$ cat config.mk
export PLATFORM = ihp-sg13g2
export DESIGN_NAME = lane_vote_monitor
export DESIGN_NICKNAME = d
export VERILOG_FILES = /design/src/rtl/lane_vote_monitor.sv
export SDC_FILE = /design/constraint.sdc
export NUM_CORES = 1
export LEC_CHECK = 0
export BUFFER_PORTS_ARGS = -buffer_cell sg13g2_buf_2
export CORE_MARGIN = 20
export CORE_UTILIZATION = 30
export CTS_CLUSTER_DIAMETER = 200
export DETAILED_ROUTE_END_ITERATION = 12
export SYNTH_ARGS = -nofsm -noshare
export SYNTH_HDL_FRONTEND = slang
export SYNTH_SLANG_ARGS = --single-unit
$ cat constraint.sdc
create_clock -name i_clk -period 6.4 [get_ports i_clk]
set_input_delay 0.64 -clock i_clk [delete_from_list [all_inputs] [get_ports i_clk]]
set_output_delay 0.64 -clock i_clk [all_outputs]
set_load 0.03 [all_outputs]
$ cat src/rtl/lane_vote_monitor.sv
// Majority voter for the replicated lanes of the fan-out stage. It flags lanes
// that stay stuck against the majority and counts the samples that disagree.
module lane_vote_monitor #(
  parameter int LANES        = 8,
  parameter int CNT_W        = 8,
  parameter int FAULT_THRESH = 4
) (
  input  logic               i_clk,
  input  logic               i_rst,
  input  logic               i_en,
  input  logic               i_clr,
  input  logic [0:LANES-1]   i_lanes,
  output logic               o_vote,
  output logic               o_vote_vld,
  output logic               o_tie,
  output logic [0:LANES-1]   o_lane_fault,
  output logic               o_any_fault,
  output logic [CNT_W-1:0]   o_mismatch_cnt
);

  localparam int             OW   = $clog2(LANES + 1);
  localparam logic [OW-1:0]  HALF = OW'(LANES / 2);
  localparam logic [3:0]     TH   = 4'(FAULT_THRESH);

  typedef enum logic {WARM, RUN} phase_t;

  logic [OW-1:0]    ones;
  logic             tie;
  logic             vote_new;
  logic             acct;
  logic [0:LANES-1] disagree;
  wire  [0:LANES-1] fault_next;
  wire  [0:LANES-1] lane_fault;

  logic             vote_reg, vld_reg, tie_reg, any_reg;
  logic [CNT_W-1:0] mcnt_reg, mcnt_next;
  phase_t           state_reg, state_next;
  logic             warm;

  always_comb begin
    ones = '0;
    for (int i = 0; i < LANES; i++) ones = ones + OW'(i_lanes[i]);
  end

  // An exact half split is only possible with an even lane count.
  assign tie      = ((LANES % 2) == 0) && (ones == HALF);
  assign vote_new = tie ? vote_reg : (ones > HALF);
  assign disagree = i_lanes ^ {LANES{vote_new}};
  assign acct     = i_en && !i_clr && !tie;

  for (genvar gi = 0; gi < LANES; gi++) begin : g_lane
    logic [3:0] run_reg, run_next;
    logic       fault_reg;

    always_comb begin
      run_next = run_reg;
      if (i_clr)
        run_next = '0;
      else if (acct)
        run_next = !disagree[gi] ? 4'd0 :
                   (run_reg == TH) ? run_reg : run_reg + 4'd1;
    end

    assign fault_next[gi] = !i_clr && (fault_reg || (run_next == TH));
    assign lane_fault[gi] = fault_reg;

    always_ff @(posedge i_clk or posedge i_rst) begin
      if (i_rst) begin
        run_reg   <= '0;
        fault_reg <= 1'b0;
      end else begin
        run_reg   <= run_next;
        fault_reg <= fault_next[gi];
      end
    end
  end

  // One count per accounted sample, however many lanes disagree.
  always_comb begin
    mcnt_next = mcnt_reg;
    if (i_clr)
      mcnt_next = '0;
    else if (acct && (|disagree) && (mcnt_reg != {CNT_W{1'b1}}))
      mcnt_next = mcnt_reg + 1'b1;
  end

  always_ff @(posedge i_clk or posedge i_rst) begin
    if (i_rst) begin
      vote_reg <= 1'b0;
      vld_reg  <= 1'b0;
      tie_reg  <= 1'b0;
      any_reg  <= 1'b0;
      mcnt_reg <= '0;
    end else begin
      if (i_en) vote_reg <= vote_new;
      vld_reg  <= i_en;
      tie_reg  <= i_en && tie;
      any_reg  <= |fault_next;
      mcnt_reg <= mcnt_next;
    end
  end

  always_ff @(posedge i_clk or posedge i_rst) begin
    if (i_rst) state_reg <= WARM;
    else       state_reg <= state_next;
  end

  always_comb begin
    state_next = state_reg;
    if (i_en && !tie) state_next = RUN;
    else if (i_clr)   state_next = WARM;
  end

  always_comb begin
    warm = (state_reg == WARM);
  end

  // A tie never moves the vote, so a warm tie straight after reset reads 0.
  a_warm_tie_holds: assert property (@(posedge i_clk) disable iff (i_rst)
    (warm && i_en && tie) |=> (o_vote == $past(o_vote)));

  assign o_vote         = vote_reg;
  assign o_vote_vld     = vld_reg;
  assign o_tie          = tie_reg;
  assign o_lane_fault   = lane_fault;
  assign o_any_fault    = any_reg;
  assign o_mismatch_cnt = mcnt_reg;

endmodule
# Word level (Yosys, flattened, before mapping)
# Cells that the tools add are included.
# classes
add_sub_neg,16
order_cmp,1
n_eq_ne,18
n_mux,35
n_bitwise,1
reduce_logical,26
# op_table
op,count
$mux 4,32
$eq 4x3->1 const B,17
$add 4x1->4 const B,8
$add 4x1->4,4
$mux 8,2
$reduce_or 8->1,2
$logic_and 1x1->1,13
$add 8x1->8 const B,1
$logic_or 1x1->1,8
$ne 8x8->1 const B,1
$xor 8x8->8,1
$add 3x1->4,1
$gt 4x3->1 const B,1
$add 2x1->3,1
$add 1x1->2,1
$logic_not 1->1,2
$reduce_bool 2->1,1
$mux 1,1
# totals
reg_bits,52
out_inout_bits,20

# Logic depth before layout (Yosys ltp)
# Gate-level depths: netlist of the first run.
# depth
depth_word,17
depth_mapped,16

# Least setup slack after synthesis of the first run
# No wires, ideal clock.
# synth_path
kind,input-to-reg
from,input i_lanes[7] (netlist name)
to,"register any_reg, in the netlist o_any_fault"
arrival_ns,2.554
path_slack_ns,3.722
stages,14
path_buffers,3
cell_sequence,buf_8 > xnor2_1 > xnor2_1 > mux2_1 > nor4_2 > nand4_1 > buf_4 > a22oi_1 > buf_8 > xnor2_1 > a221oi_1 > a21o_1 > or4_1 > or4_1
# synth_via
elab_chain_len,11
# synth_lines
element,line_no,text
"start, declared",12,"input logic [0:LANES-1] i_lanes,"
$add 4x1->4 *,42,for (int i = 0; i < LANES; i++) ones = ones + OW'(i_lanes[i]);
$gt 4x3->1 or $eq 4x3->1 (tied branches),"47, 46",
$mux 1,47,assign vote_new = tie ? vote_reg : (ones > HALF);
$xor 8x8->8,48,assign disagree = i_lanes ^ {LANES{vote_new}};
$mux 4,60,run_next = !disagree[gi] ? 4'd0 :
$mux 4 *,59,else if (acct)
$mux 4 *,57,if (i_clr)
$eq 4x3->1 *,64,assign fault_next[gi] = !i_clr && (fault_reg || (run_next == TH));
$logic_or 1x1->1 *,64,
$logic_and 1x1->1 *,64,
named net fault_next (one bit),32,wire [0:LANES-1] fault_next;
$reduce_or 8->1 *,98,any_reg <= |fault_next;
"end signal, assigned",98,
"end, declared",35,"logic vote_reg, vld_reg, tie_reg, any_reg;"
# Mark *: on every way through the listed nets, which the timed path passes. The rest lies on a longest branch.
# A chain may end at the register's enable or synchronous reset.

# Worst setup path in the final report of the first run
# layout_path
from,input i_lanes[4] (netlist name)
to,"register any_reg, in the netlist o_any_fault"
# layout_via
elab_chain_len,14
# layout_lines
element,line_no
$add 4x1->4 * (4 in series),42
$gt 4x3->1 or $eq 4x3->1 (tied branches),"47, 46"
$mux 1,47
$xor 8x8->8,48
$mux 4,60
$mux 4 *,59
$mux 4 *,57
$eq 4x3->1 *,64
$logic_or 1x1->1 *,64
$logic_and 1x1->1 *,64
named net fault_next (one bit),32
$reduce_or 8->1 *,98
# Marks and branches as above.

==> impl_summary.log, run 1 <==
INFO  metric fp.coreArea = 20300 um^2
INFO  metric timing.max_cap.violations = 0
INFO  metric global_route_wire_length_before_repair = approximately 19000 um
INFO  metric cts.path.max_buffers = 2
INFO  metric power_density = between 100 and 150 nW/um^2
INFO  metric hold_class = flip-flop to flip-flop
INFO  metric synthCells = between 400 and 500
INFO  metric layout.cells.most_common = sg13g2_dfrbpq_1
INFO  metric critPathKind = input pin to flip-flop
INFO  metric n_antenna_cell = 0
INFO  metric nNetsFinal = 468
INFO  metric worstPathRequired = 6450 ps
INFO  metric totalWireLength = 11700 um
INFO  metric crit_slowest_cell = sg13g2_a22oi_1
INFO  metric detailedPlacementHpwl = slightly above 9000 um
INFO  metric synthesis.nets = ~440
INFO  metric run_status = finished clean
INFO  metric cts_buffers = 9
INFO  metric reg2reg_from = o_vote$_DFFE_PP0P_
INFO  metric vias_per_cell = 6.54
INFO  metric length_of_routed_metal4_wiring = 159 um
INFO  metric final-setup-viol-count = 0
INFO  metric clock-sinks = 52
INFO  metric number_of_well_taps = 0
INFO  metric synth.top_cells.by_area = sg13g2_dfrbpq_1, sg13g2_nor2_1, sg13g2_xnor2_1, sg13g2_a21oi_1, sg13g2_nand2_1
INFO  metric cpPeakStageDelay = 300 ps
INFO  metric clk_pin_slew = 30 ps
INFO  metric drtIter0Drc = 179
INFO  metric synth_seq_area_share = between 40% and 50%
INFO  metric layout.cells.most_common_list = sg13g2_dfrbpq_1, sg13g2_nor2_1, sg13g2_nand2_1
INFO  metric largest_register_ff_count = 32
INFO  metric hold_depth = 2
INFO  metric placement.io_buffers = 31
INFO  metric critical_path_arrival = 3170 ps
INFO  metric max_freq = ~320 MHz
INFO  metric yosysWarningCount = 1
INFO  metric die_h = 186 um
INFO  metric fanout_violations = 0
INFO  metric floorplan.die.width = 186 um
INFO  metric reg2regPathDepth = 8
INFO  metric dieArea = approximately 34000 um^2
INFO  metric hold_viol = 0
INFO  metric metal2Wirelength = 6590 um
INFO  metric period_minus_slack = 3120 ps
INFO  metric post-route-drc-count = 0
INFO  metric worst_setup_path_end_kind = flip-flop
INFO  metric holdWs = 311 ps
INFO  metric avgSynthCellArea = about 15 um^2
INFO  metric initial_utilization = a little under a third
INFO  metric crit_fanout = 8
INFO  metric post_route_cells_drive_above_1_share = between 10% and 20%
INFO  metric synthesis.area = 6370 um^2
INFO  metric rsz0062_at_grt = no
INFO  metric grt_pass1_vias = between 2000 and 3000
INFO  metric timing_max_transition_violations_final = 0
INFO  metric worst_tran_pin_value = between 300 and 400 ps
INFO  metric seq_area = 2550 um^2
INFO  metric final_critical_path_setup_slack = roughly 3300 ps
INFO  metric rrSetupSlack = 4700 ps
INFO  metric worstPathCellList = buf_2 > xnor2_1 > xnor2_1 > mux2_1 > nor4_2 > nand4_1 > a22oi_1 > buf_1 > xnor2_1 > a221oi_1 > a21o_1 > or4_1 > or4_1
INFO  metric synth_largest_type_area_fraction = around 40%
INFO  metric worst_path_dominant_cell_family = simple AND/OR/NAND/NOR gates
INFO  metric tritoncts = built
INFO  metric timing.critical_path.mode_cell = sg13g2_xnor2_1
INFO  metric setup.worst_path.start_class = input pin
INFO  metric synth_top_area_cell = sg13g2_dfrbpq_1
INFO  metric cp-startpoint = i_lanes[4]
INFO  metric grt_usage = 4.65%
INFO  metric antenna_found_initial = 0
INFO  metric synth.ff_latch_count = 52
INFO  metric static-leakage-power = 875 nW
INFO  metric cts-hold-fix-buffers = 0
INFO  metric worst_ir_drop_vdd = between 1 and 1.5 mV
INFO  metric gr-total-overflow = 0
INFO  metric clk_latency = 170 ps
INFO  metric detailedRoute.firstPassIterationCount = 4
INFO  metric wl_per_cell = 25.7 um
INFO  metric grt_start_max_net_pins = 9
INFO  metric crit_path_end = o_any_fault$_DFF_PP0_
INFO  metric final_estimated_routing_congestion_in_global_placement = 0.475
INFO  metric preCtsSetupSlack = 3140 ps
INFO  metric io_pins = 32
INFO  metric fin_util = 32.6%
INFO  metric tns_setup = 0 ps
INFO  metric max-slew-margin-rel = 84.4%
INFO  metric post_cts.repair.setup_buffers = 0
INFO  metric syn_to_final_growth = 4.30%
INFO  metric route.antenna.remaining_nets = 0
INFO  metric post-layout-total-power = 0.787 mW
INFO  metric placement_rows = 37
INFO  metric multi_input_area = between 3000 and 4000 um^2
INFO  metric cts_repair_resize_count = 0
INFO  metric finalCritPeriodShare = between 40% and 50%
INFO  metric num_vias = around 3000
INFO  metric worst-path-buf-inv = 2
INFO  metric critical_path.reg2reg.endpoint = o_any_fault$_DFF_PP0_
INFO  metric final.setup_skew = 3.30 ps
INFO  metric netlist-cell-type-count = 35
INFO  metric clk_root_buffer_cell = sg13g2_buf_8
INFO  metric worst-path-stages = 13
INFO  metric metal3RoutedLength = between 4000 and 5000 um
INFO  metric htree_num_levels = 3
INFO  metric fill_cells = 1372
-- worst reg2reg max path, stage by stage (launching register included) --
cell and delay, ps:
sg13g2_dfrbpq_1 200, sg13g2_a21oi_1 60, sg13g2_a22oi_1 240, sg13g2_buf_1 250
sg13g2_xnor2_1 190, sg13g2_a221oi_1 120, sg13g2_a21o_1 160, sg13g2_or4_1 200
sg13g2_or4_1 150
-- where the power goes --
part | switching [mW] | internal, mW | total [mW]
Clock | 0.0819 | 0.105 | 0.188
Sequential | 0.0110 | 0.459 | 0.470
Combinational | 0.0828 | 0.0465 | 0.129
Total | 0.176 | 0.611 | 0.787
-- Yosys cell counts --
master           number
sg13g2_a21o_1        18
sg13g2_a21oi_1       27
sg13g2_a21oi_2        2
sg13g2_a221oi_1       5
sg13g2_a22oi_1       20
sg13g2_and2_1        13
sg13g2_and3_1         4
sg13g2_and4_1         8
sg13g2_buf_1         21
sg13g2_buf_16         1
sg13g2_buf_2         13
sg13g2_buf_4          5
sg13g2_buf_8          3
sg13g2_dfrbpq_1      52
sg13g2_inv_1         17
sg13g2_inv_2          1
sg13g2_mux2_1         9
sg13g2_mux2_2         1
sg13g2_nand2_1       32
sg13g2_nand2b_1      10
sg13g2_nand3_1       16
sg13g2_nand3b_1       2
sg13g2_nand4_1       11
sg13g2_nor2_1        43
sg13g2_nor2b_1        8
sg13g2_nor3_1        23
sg13g2_nor3_2         1
sg13g2_nor4_1         7
sg13g2_nor4_2         1
sg13g2_o21ai_1        9
sg13g2_or2_1          7
sg13g2_or3_1          2
sg13g2_or4_1          2
sg13g2_xnor2_1       19
sg13g2_xor2_1        14
-- metrics by stage --
| stage | instance area [um^2] | cells |
|---|---|---|
| after global placement | 6410 | 445 |
| after detailed placement | 6410 | 445 |
| after CTS | 6640 | 458 |
| after floorplan | 6370 | 427 |
| after global routing | 6640 | 458 |
| final | 6640 | 458 |
-- kinds of logic after synthesis --
group | share of synthesized area, %
AOI/OAI and AO/OA | 13.7
and+or+nand+nor | 27.1
muxes | 2.88
DFF | 40.0
xor gates and xnor gates | 7.52
buffers and inverters | 8.78
-- routing by layer --
layer / share of wire, % / up-vias / track usage, %
Metal5: 0.026 / - / 0
Metal4: 1.4 / 2 / 0
Metal3: 43 / 45 / 7.21
Metal2: 56 / 1374 / 11.9
Metal1: - / 1573 / -
-- area by class of cell --
type / count / share of cell area, %
multi-input combinational: 314 / 49.1
inverter: 18 / 1.50
clock buffer: 9 / 3.20
clock inverter: 4 / 0.328
sequential: 52 / 38.4
timing repair buffer: 61 / 7.51
-- worst min path at each step --
stage | start | to | slack [ps]
after floorplan | g_lane[4].fault_reg$_DFF_PP0_ | g_lane[4].fault_reg$_DFF_PP0_ | 280
after global placement | o_mismatch_cnt[7]$_DFFE_PP0P_ | o_mismatch_cnt[7]$_DFFE_PP0P_ | 300
after detailed placement | o_mismatch_cnt[7]$_DFFE_PP0P_ | o_mismatch_cnt[7]$_DFFE_PP0P_ | 310
after CTS | o_mismatch_cnt[7]$_DFFE_PP0P_ | o_mismatch_cnt[7]$_DFFE_PP0P_ | 320
after global routing | o_mismatch_cnt[7]$_DFFE_PP0P_ | o_mismatch_cnt[7]$_DFFE_PP0P_ | 340
final | o_mismatch_cnt[7]$_DFFE_PP0P_ | o_mismatch_cnt[7]$_DFFE_PP0P_ | 310
Note: power is estimated with default switching activity, not from simulation.
==> inputs of run 2 (changes only) <==
==> constraint.sdc (replaced) <==
create_clock -name i_clk -period 2.8 [get_ports i_clk]
set_input_delay 0.28 -clock i_clk [delete_from_list [all_inputs] [get_ports i_clk]]
set_output_delay 0.28 -clock i_clk [all_outputs]
set_load 0.03 [all_outputs]
==> impl_summary.log, run 2 (same netlist as run 1, synthesis figures left out) <==
INFO  metric run_status = finished clean
INFO  metric drtIter0Drc = 252 (+41%)
INFO  metric fanout_violations = 0 (unchanged)
INFO  metric holdWs = 244 ps (-67.1 ps)
INFO  metric tns_setup = 0 ps (unchanged)
INFO  metric timing.critical_path.mode_cell = sg13g2_buf_1
INFO  metric n_antenna_cell = 0 (unchanged)
INFO  metric max-slew-margin-rel = 86.8% (+2.4 points)
INFO  metric clk_pin_slew = 30 ps (about the same)
INFO  metric hold_viol = 0 (unchanged)
INFO  metric gr-total-overflow = 0 (unchanged)
INFO  metric detailedRoute.firstPassIterationCount = 4 (unchanged)
INFO  metric setup.worst_path.start_class = input pin
INFO  metric critical_path.reg2reg.endpoint = o_any_fault$_DFF_PP0_
INFO  metric final.setup_skew = 2.78 ps (-0.520 ps)
INFO  metric global_route_wire_length_before_repair = 19200 um (+2.5%)
INFO  metric fin_util = 33.0% (+0.33 points)
INFO  metric floorplan.die.width = 186 um (unchanged)
INFO  metric critPathKind = input pin to flip-flop
INFO  metric cp-startpoint = i_lanes[4]
INFO  metric number_of_well_taps = 0 (unchanged)
INFO  metric clk_latency = 170 ps (about the same)
INFO  metric crit_slowest_cell = sg13g2_xnor2_1
INFO  metric crit_path_end = o_any_fault$_DFF_PP0_
INFO  metric clock-sinks = 52 (unchanged)
INFO  metric worstPathCellList = buf_2 > xnor2_1 > xnor2_1 > mux2_1 > nor4_2 > nand4_1 > buf_1 > a21oi_1 > buf_1 > buf_1 > a22oi_1 > nor4_1 > a21oi_1 > nand4_1 > or4_1
INFO  metric cts-hold-fix-buffers = 0 (unchanged)
INFO  metric final-setup-viol-count = 0 (unchanged)
INFO  metric cts_buffers = 9 (unchanged)
INFO  metric layout.cells.most_common_list = sg13g2_dfrbpq_1, sg13g2_nor2_1, sg13g2_buf_1
INFO  metric dieArea = 34500 um^2 (unchanged)
INFO  metric max_freq = 396 MHz
INFO  metric fill_cells = 1336 (-2.6%)
INFO  metric static-leakage-power = 877 nW (+0.26%)
INFO  metric reg2reg_from = o_vote$_DFFE_PP0P_
INFO  metric finalCritPeriodShare = 90.3%
INFO  metric timing_max_transition_violations_final = 0 (unchanged)
INFO  metric post_cts.repair.setup_buffers = 0 (unchanged)
INFO  metric reg2regPathDepth = 8 (unchanged)
INFO  metric io_pins = 32 (unchanged)
INFO  metric crit_fanout = 8 (unchanged)
INFO  metric critical_path_arrival = 2590 ps (-580 ps)
INFO  metric fp.coreArea = 20300 um^2 (unchanged)
INFO  metric final_estimated_routing_congestion_in_global_placement = 0.475 (unchanged)
INFO  metric placement.io_buffers = 31 (unchanged)
INFO  metric detailedPlacementHpwl = 9330 um (+1.9%)
INFO  metric grt_start_max_net_pins = 9 (unchanged)
INFO  metric power_density = 270 nW/um^2 (+130%)
INFO  metric worstPathRequired = 2860 ps (-3590 ps)
INFO  metric htree_num_levels = 3 (unchanged)
INFO  metric largest_register_ff_count = 32 (unchanged)
INFO  metric worst_tran_pin_value = 332 ps (-59.7 ps)
INFO  metric worst_ir_drop_vdd = 3.85 mV (+270%)
INFO  metric vias_per_cell = 6.49 (-0.72%)
INFO  metric grt_pass1_vias = 3082 (+3.9%)
INFO  metric rsz0062_at_grt = no
INFO  metric totalWireLength = 11800 um (+0.75%)
INFO  metric route.antenna.remaining_nets = 0 (unchanged)
INFO  metric rrSetupSlack = 1250 ps (-3450 ps)
INFO  metric worst_setup_path_end_kind = flip-flop
INFO  metric grt_usage = 4.78% (+0.13 points)
INFO  metric tritoncts = built
INFO  metric clk_root_buffer_cell = sg13g2_buf_8
INFO  metric nNetsFinal = 477 (+1.9%)
INFO  metric post_route_cells_drive_above_1_share = 10.1% (+0.021 points)
INFO  metric post-route-drc-count = 0 (unchanged)
INFO  metric syn_to_final_growth = 5.36%
INFO  metric die_h = 186 um (unchanged)
INFO  metric cpPeakStageDelay = 300 ps (about the same)
INFO  metric timing.max_cap.violations = 0 (unchanged)
INFO  metric layout.cells.most_common = sg13g2_dfrbpq_1
INFO  metric cts_repair_resize_count = 0 (unchanged)
INFO  metric antenna_found_initial = 0 (unchanged)
INFO  metric cts.path.max_buffers = 2 (unchanged)
INFO  metric period_minus_slack = about 2500 ps
INFO  metric initial_utilization = 31.3% (unchanged)
INFO  metric wl_per_cell = 25.3 um (-1.2%)
INFO  metric hold_class = input pin to flip-flop
INFO  metric placement_rows = 37 (unchanged)
INFO  metric num_vias = 3031 (+1.2%)
-- run 2: changes by cell type in the layout (fill, tap and decap cells not counted) --
| cell | change |
|---|---|
| sg13g2_buf_2 | +1 |
| sg13g2_buf_1 | +8 |
-- run 2: worst min path at each step --
stage	startpoint	endpoint	cells past startpoint
after floorplan	g_lane[4].fault_reg$_DFF_PP0_	g_lane[4].fault_reg$_DFF_PP0_	2
after global placement	o_mismatch_cnt[7]$_DFFE_PP0P_	o_mismatch_cnt[7]$_DFFE_PP0P_	2
after detailed placement	o_mismatch_cnt[7]$_DFFE_PP0P_	o_mismatch_cnt[7]$_DFFE_PP0P_	2
after CTS	i_en	o_vote_vld$_DFF_PP0_	1
after global routing	i_en	o_vote_vld$_DFF_PP0_	1
final	i_en	o_vote_vld$_DFF_PP0_	1
-- run 2: area by class of cell --
cell class | instances | area [um^2] | area share, %
clock buffers | 9 | 212 | 3.16
multi-input cells | 314 | 3260 | 48.6
clock inverters | 4 | 21.8 | 0.325
flip-flops and latches | 52 | 2550 | 38.0
inverters | 18 | 99.8 | 1.49
repair buffers | 70 | 566 | 8.44
-- run 2: critical path, delay by kind of cell --
family / cells / cell delay (ps)
buffers and inverters: 4 / 640
and+or+nand+nor: 5 / 620
xor gates and xnor gates: 2 / 440
AOI/OAI and AO/OA: 3 / 380
muxes: 1 / 240
-- run 2: where the power goes --
group / switching [mW] / internal (mW)
logic: 0.195 / 0.114
clock network: 0.184 / 0.241
registers: 0.0269 / 1.05
-- run 2: per-stage QoR --
| step | power (mW) | worst slack [ps] | area, um^2 | instances |
|---|---|---|---|---|
| global route | 1.88 | 75.3 | 6710 | 467 |
| finish | 1.81 | 272 | 6710 | 467 |
| floorplan | 1.32 | 482 | 6370 | 427 |
| CTS | 1.82 | 289 | 6710 | 467 |
| global placement | 1.38 | 175 | 6470 | 454 |
| detailed placement | 1.39 | 95.3 | 6470 | 454 |
-- run 2: routing by layer --
metal   share of wire [%]  vias up  track usage (%)  wire, um
Metal5                  0        -                0         0
Metal4                1.8        0            0.105       218
Metal3                 43       52             7.48      5130
Metal2                 55     1386             12.1      6490
Metal1                  -     1593                -         -
==> inputs of run 3 (changes only) <==
--- a/config.mk
+++ b/config.mk
@@ -5,11 +5,11 @@
 export SDC_FILE = /design/constraint.sdc
 export NUM_CORES = 1
 export LEC_CHECK = 0
-export BUFFER_PORTS_ARGS = -buffer_cell sg13g2_buf_2
 export CORE_MARGIN = 20
 export CORE_UTILIZATION = 30
 export CTS_CLUSTER_DIAMETER = 200
 export DETAILED_ROUTE_END_ITERATION = 12
+export DONT_BUFFER_PORTS = 1
 export SYNTH_ARGS = -nofsm -noshare
 export SYNTH_HDL_FRONTEND = slang
 export SYNTH_SLANG_ARGS = --single-unit
==> impl_summary.log, run 3 (same netlist as run 1, synthesis figures left out) <==
INFO  metric run_status = finished clean
INFO  metric totalWireLength = 11400 um (-4.0%)
INFO  metric finalCritPeriodShare = 90.2% (-0.12 points)
INFO  metric worst_tran_pin_value = 332 ps (+0.0312 ps)
INFO  metric grt_usage = 4.63% (-0.15 points)
INFO  metric antenna_found_initial = 0 (unchanged)
INFO  metric static-leakage-power = 894 nW (+2.0%)
INFO  metric p_int = 1.39 mW (-1.1%)
INFO  metric htree_num_levels = 3 (unchanged)
INFO  metric worst_path_dominant_cell_family = simple AND/OR/NAND/NOR gates
INFO  metric gr-total-overflow = 0 (unchanged)
INFO  metric rrSetupSlack = 1120 ps (-130 ps)
INFO  metric sequentialPowerShare = 61.4% (+2.0 points)
INFO  metric num_vias = 2899 (-4.4%)
INFO  metric cts_repair_resize_count = 0 (unchanged)
INFO  metric crit_slowest_cell = sg13g2_xnor2_1
INFO  metric net-switching-power = 0.384 mW (-5.2%)
INFO  metric hold_class = input pin to flip-flop
INFO  metric reg2reg_from = o_vote$_DFFE_PP0P_
INFO  metric final-setup-viol-count = 0 (unchanged)
INFO  metric post_cts.repair.setup_buffers = 0 (unchanged)
INFO  metric dieArea = 34500 um^2 (unchanged)
INFO  metric timing_max_transition_violations_final = 0 (unchanged)
INFO  metric max-slew-margin-rel = 86.8% (about the same)
INFO  metric crit_fanout = 8 (unchanged)
INFO  metric syn_to_final_growth = -0.541%
INFO  metric cts.path.max_buffers = 2 (unchanged)
INFO  metric cp-startpoint = i_lanes[7]
INFO  metric timing.max_cap.violations = 0 (unchanged)
INFO  metric clock-sinks = 52 (unchanged)
INFO  metric metal2Wirelength = 6180 um (-4.7%)
INFO  metric worst_setup_path_end_kind = flip-flop
INFO  metric fill_cells = 1360 (+1.8%)
INFO  metric clk_pin_slew = 30 ps (about the same)
INFO  metric layout.cells.most_common_list = sg13g2_dfrbpq_1, sg13g2_nor2_1, sg13g2_nand2_1
INFO  metric sw_frac_of_total = 21.7% (-0.73 points)
INFO  metric fin_util = 31.1% (-1.8 points)
INFO  metric maxUsedRoutingLayer = Metal4
INFO  metric clk_latency = 170 ps (about the same)
INFO  metric die_h = 186 um (unchanged)
INFO  metric nNetsFinal = 433 (-9.2%)
INFO  metric n_antenna_cell = 0 (unchanged)
INFO  metric placement_rows = 37 (unchanged)
INFO  metric fanout_violations = 0 (unchanged)
INFO  metric crit_path_end = o_any_fault$_DFF_PP0_
INFO  metric critical_path_arrival = 2580 ps (about the same)
INFO  metric clk_root_buffer_cell = sg13g2_buf_8
INFO  metric length_of_routed_metal4_wiring = 75 um (-66%)
INFO  metric tritoncts = built
INFO  metric setup.worst_path.start_class = input pin
INFO  metric grt_pass1_vias = 2948 (-4.3%)
INFO  metric worstPathRequired = 2860 ps (about the same)
INFO  metric hold_viol = 0 (unchanged)
INFO  metric io_pins = 32 (unchanged)
INFO  metric cpPeakStageDelay = 320 ps (+20 ps)
INFO  metric max_freq = 396 MHz (+0.13%)
INFO  metric largest_register_ff_count = 32 (unchanged)
INFO  metric post-route-drc-count = 0 (unchanged)
INFO  metric initial_utilization = 31.3% (unchanged)
INFO  metric wl_per_cell = 26.9 um (+6.0%)
INFO  metric worst-path-stages = 12 (-3)
INFO  metric detailedRoute.firstPassIterationCount = 4 (unchanged)
INFO  metric worst-path-buf-inv = 1 (-3)
INFO  metric detailedPlacementHpwl = 8860 um (-5.0%)
INFO  metric drtIter0Drc = 126 (-50%)
INFO  metric final.setup_skew = 3.46 ps (+0.674 ps)
INFO  metric worst_ir_drop_vdd = 1.84 mV (-52%)
INFO  metric period_minus_slack = 2520 ps (-3.33 ps)
INFO  metric floorplan.die.width = 186 um (unchanged)
INFO  metric combinational_share_of_power = 14.6% (-2.4 points)
INFO  metric cts-hold-fix-buffers = 0 (unchanged)
INFO  metric metal3RoutedLength = 5100 um (-0.51%)
INFO  metric placement.io_buffers = 0 (-100%)
INFO  metric worstPathCellList = xnor2_1 > xnor2_1 > mux2_1 > nor4_2 > nand4_1 > a22oi_1 > buf_1 > xnor2_1 > a21oi_1 > a21oi_1 > nand4_1 > or4_1
INFO  metric post_route_cells_drive_above_1_share = 3.78% (-6.3 points)
INFO  metric cts_buffers = 9 (unchanged)
INFO  metric critPathKind = input pin to flip-flop
INFO  metric layout.cells.most_common = sg13g2_dfrbpq_1
INFO  metric rsz0062_at_grt = no
INFO  metric route.antenna.remaining_nets = 0 (unchanged)
INFO  metric grt_start_max_net_pins = 48 (+39)
INFO  metric vias_per_cell = 6.85 (+5.6%)
INFO  metric fp.coreArea = 20300 um^2 (unchanged)
INFO  metric reg2regPathDepth = 8 (unchanged)
INFO  metric number_of_well_taps = 0 (unchanged)
INFO  metric tns_setup = 0 ps (unchanged)
INFO  metric global_route_wire_length_before_repair = 18400 um (-4.2%)
INFO  metric timing.critical_path.mode_cell = sg13g2_xnor2_1
INFO  metric power_density = 280 nW/um^2 (+3.8%)
INFO  metric final_estimated_routing_congestion_in_global_placement = 0.472 (-0.67%)
INFO  metric share_clk_of_total_power = 24.0% (+0.5 points)
INFO  metric critical_path.reg2reg.endpoint = o_any_fault$_DFF_PP0_
-- run 3: worst min-delay path by stage --
| stage | to | depth (start not counted) | start |
|---|---|---|---|
| 2_1_floorplan | g_lane[4].fault_reg$_DFF_PP0_ | 2 | g_lane[4].fault_reg$_DFF_PP0_ |
| 3_3_place_gp | g_lane[7].run_reg[2]$_DFF_PP0_ | 2 | g_lane[7].run_reg[2]$_DFF_PP0_ |
| 3_5_place_dp | o_vote_vld$_DFF_PP0_ | 0 | i_en |
| 4_1_cts | o_vote_vld$_DFF_PP0_ | 0 | i_en |
| 5_1_grt | o_vote_vld$_DFF_PP0_ | 0 | i_en |
| 6_report | o_vote_vld$_DFF_PP0_ | 0 | i_en |
-- run 3: power by group through the flow --
stage                     logic, mW  registers, mW  clock network (mW)
final                         0.259           1.09               0.426
after global routing          0.287           1.09               0.461
after CTS                     0.257           1.09               0.438
after detailed placement      0.256           1.10                   0
after global placement        0.249           1.10                   0
after floorplan               0.240           1.08                   0
-- run 3: layout make-up --
| class | instances | area [um^2] | area share [%] |
|---|---|---|---|
| repair buffers | 26 | 191 | 3.01 |
| inverters | 18 | 99.8 | 1.58 |
| multi-input cells | 314 | 3260 | 51.5 |
| flip-flops and latches | 52 | 2550 | 40.2 |
| clock buffers | 9 | 212 | 3.35 |
| clock inverters | 4 | 21.8 | 0.344 |
-- run 3: per-stage QoR --
step           power, mW  setup slack [ps]  std cells  area [um^2]  hold slack [ps]
2_1_floorplan       1.32               482        427         6370              283
3_3_place_gp        1.35               289        410         6100              310
3_5_place_dp        1.36               119        410         6100              314
4_1_cts             1.78               308        423         6330              116
5_1_grt             1.84              92.1        423         6330              110
6_report            1.77               275        423         6330              133
-- run 3: metal layers --
layer | up-vias | GRT usage [%]
Metal5 | - | 0
Metal4 | 0 | 0
Metal3 | 25 | 7.48
Metal2 | 1368 | 11.5
Metal1 | 1506 | -
-- run 3: worst register-to-register path, stage by stage, from the launching register on --
cell and delay, ps:
sg13g2_dfrbpq_1 300, sg13g2_a21oi_1 110, sg13g2_a22oi_1 130, sg13g2_buf_1 220, sg13g2_xnor2_1 230, sg13g2_a21oi_1 110, sg13g2_a21oi_1 120, sg13g2_nand4_1 150
sg13g2_or4_1 200
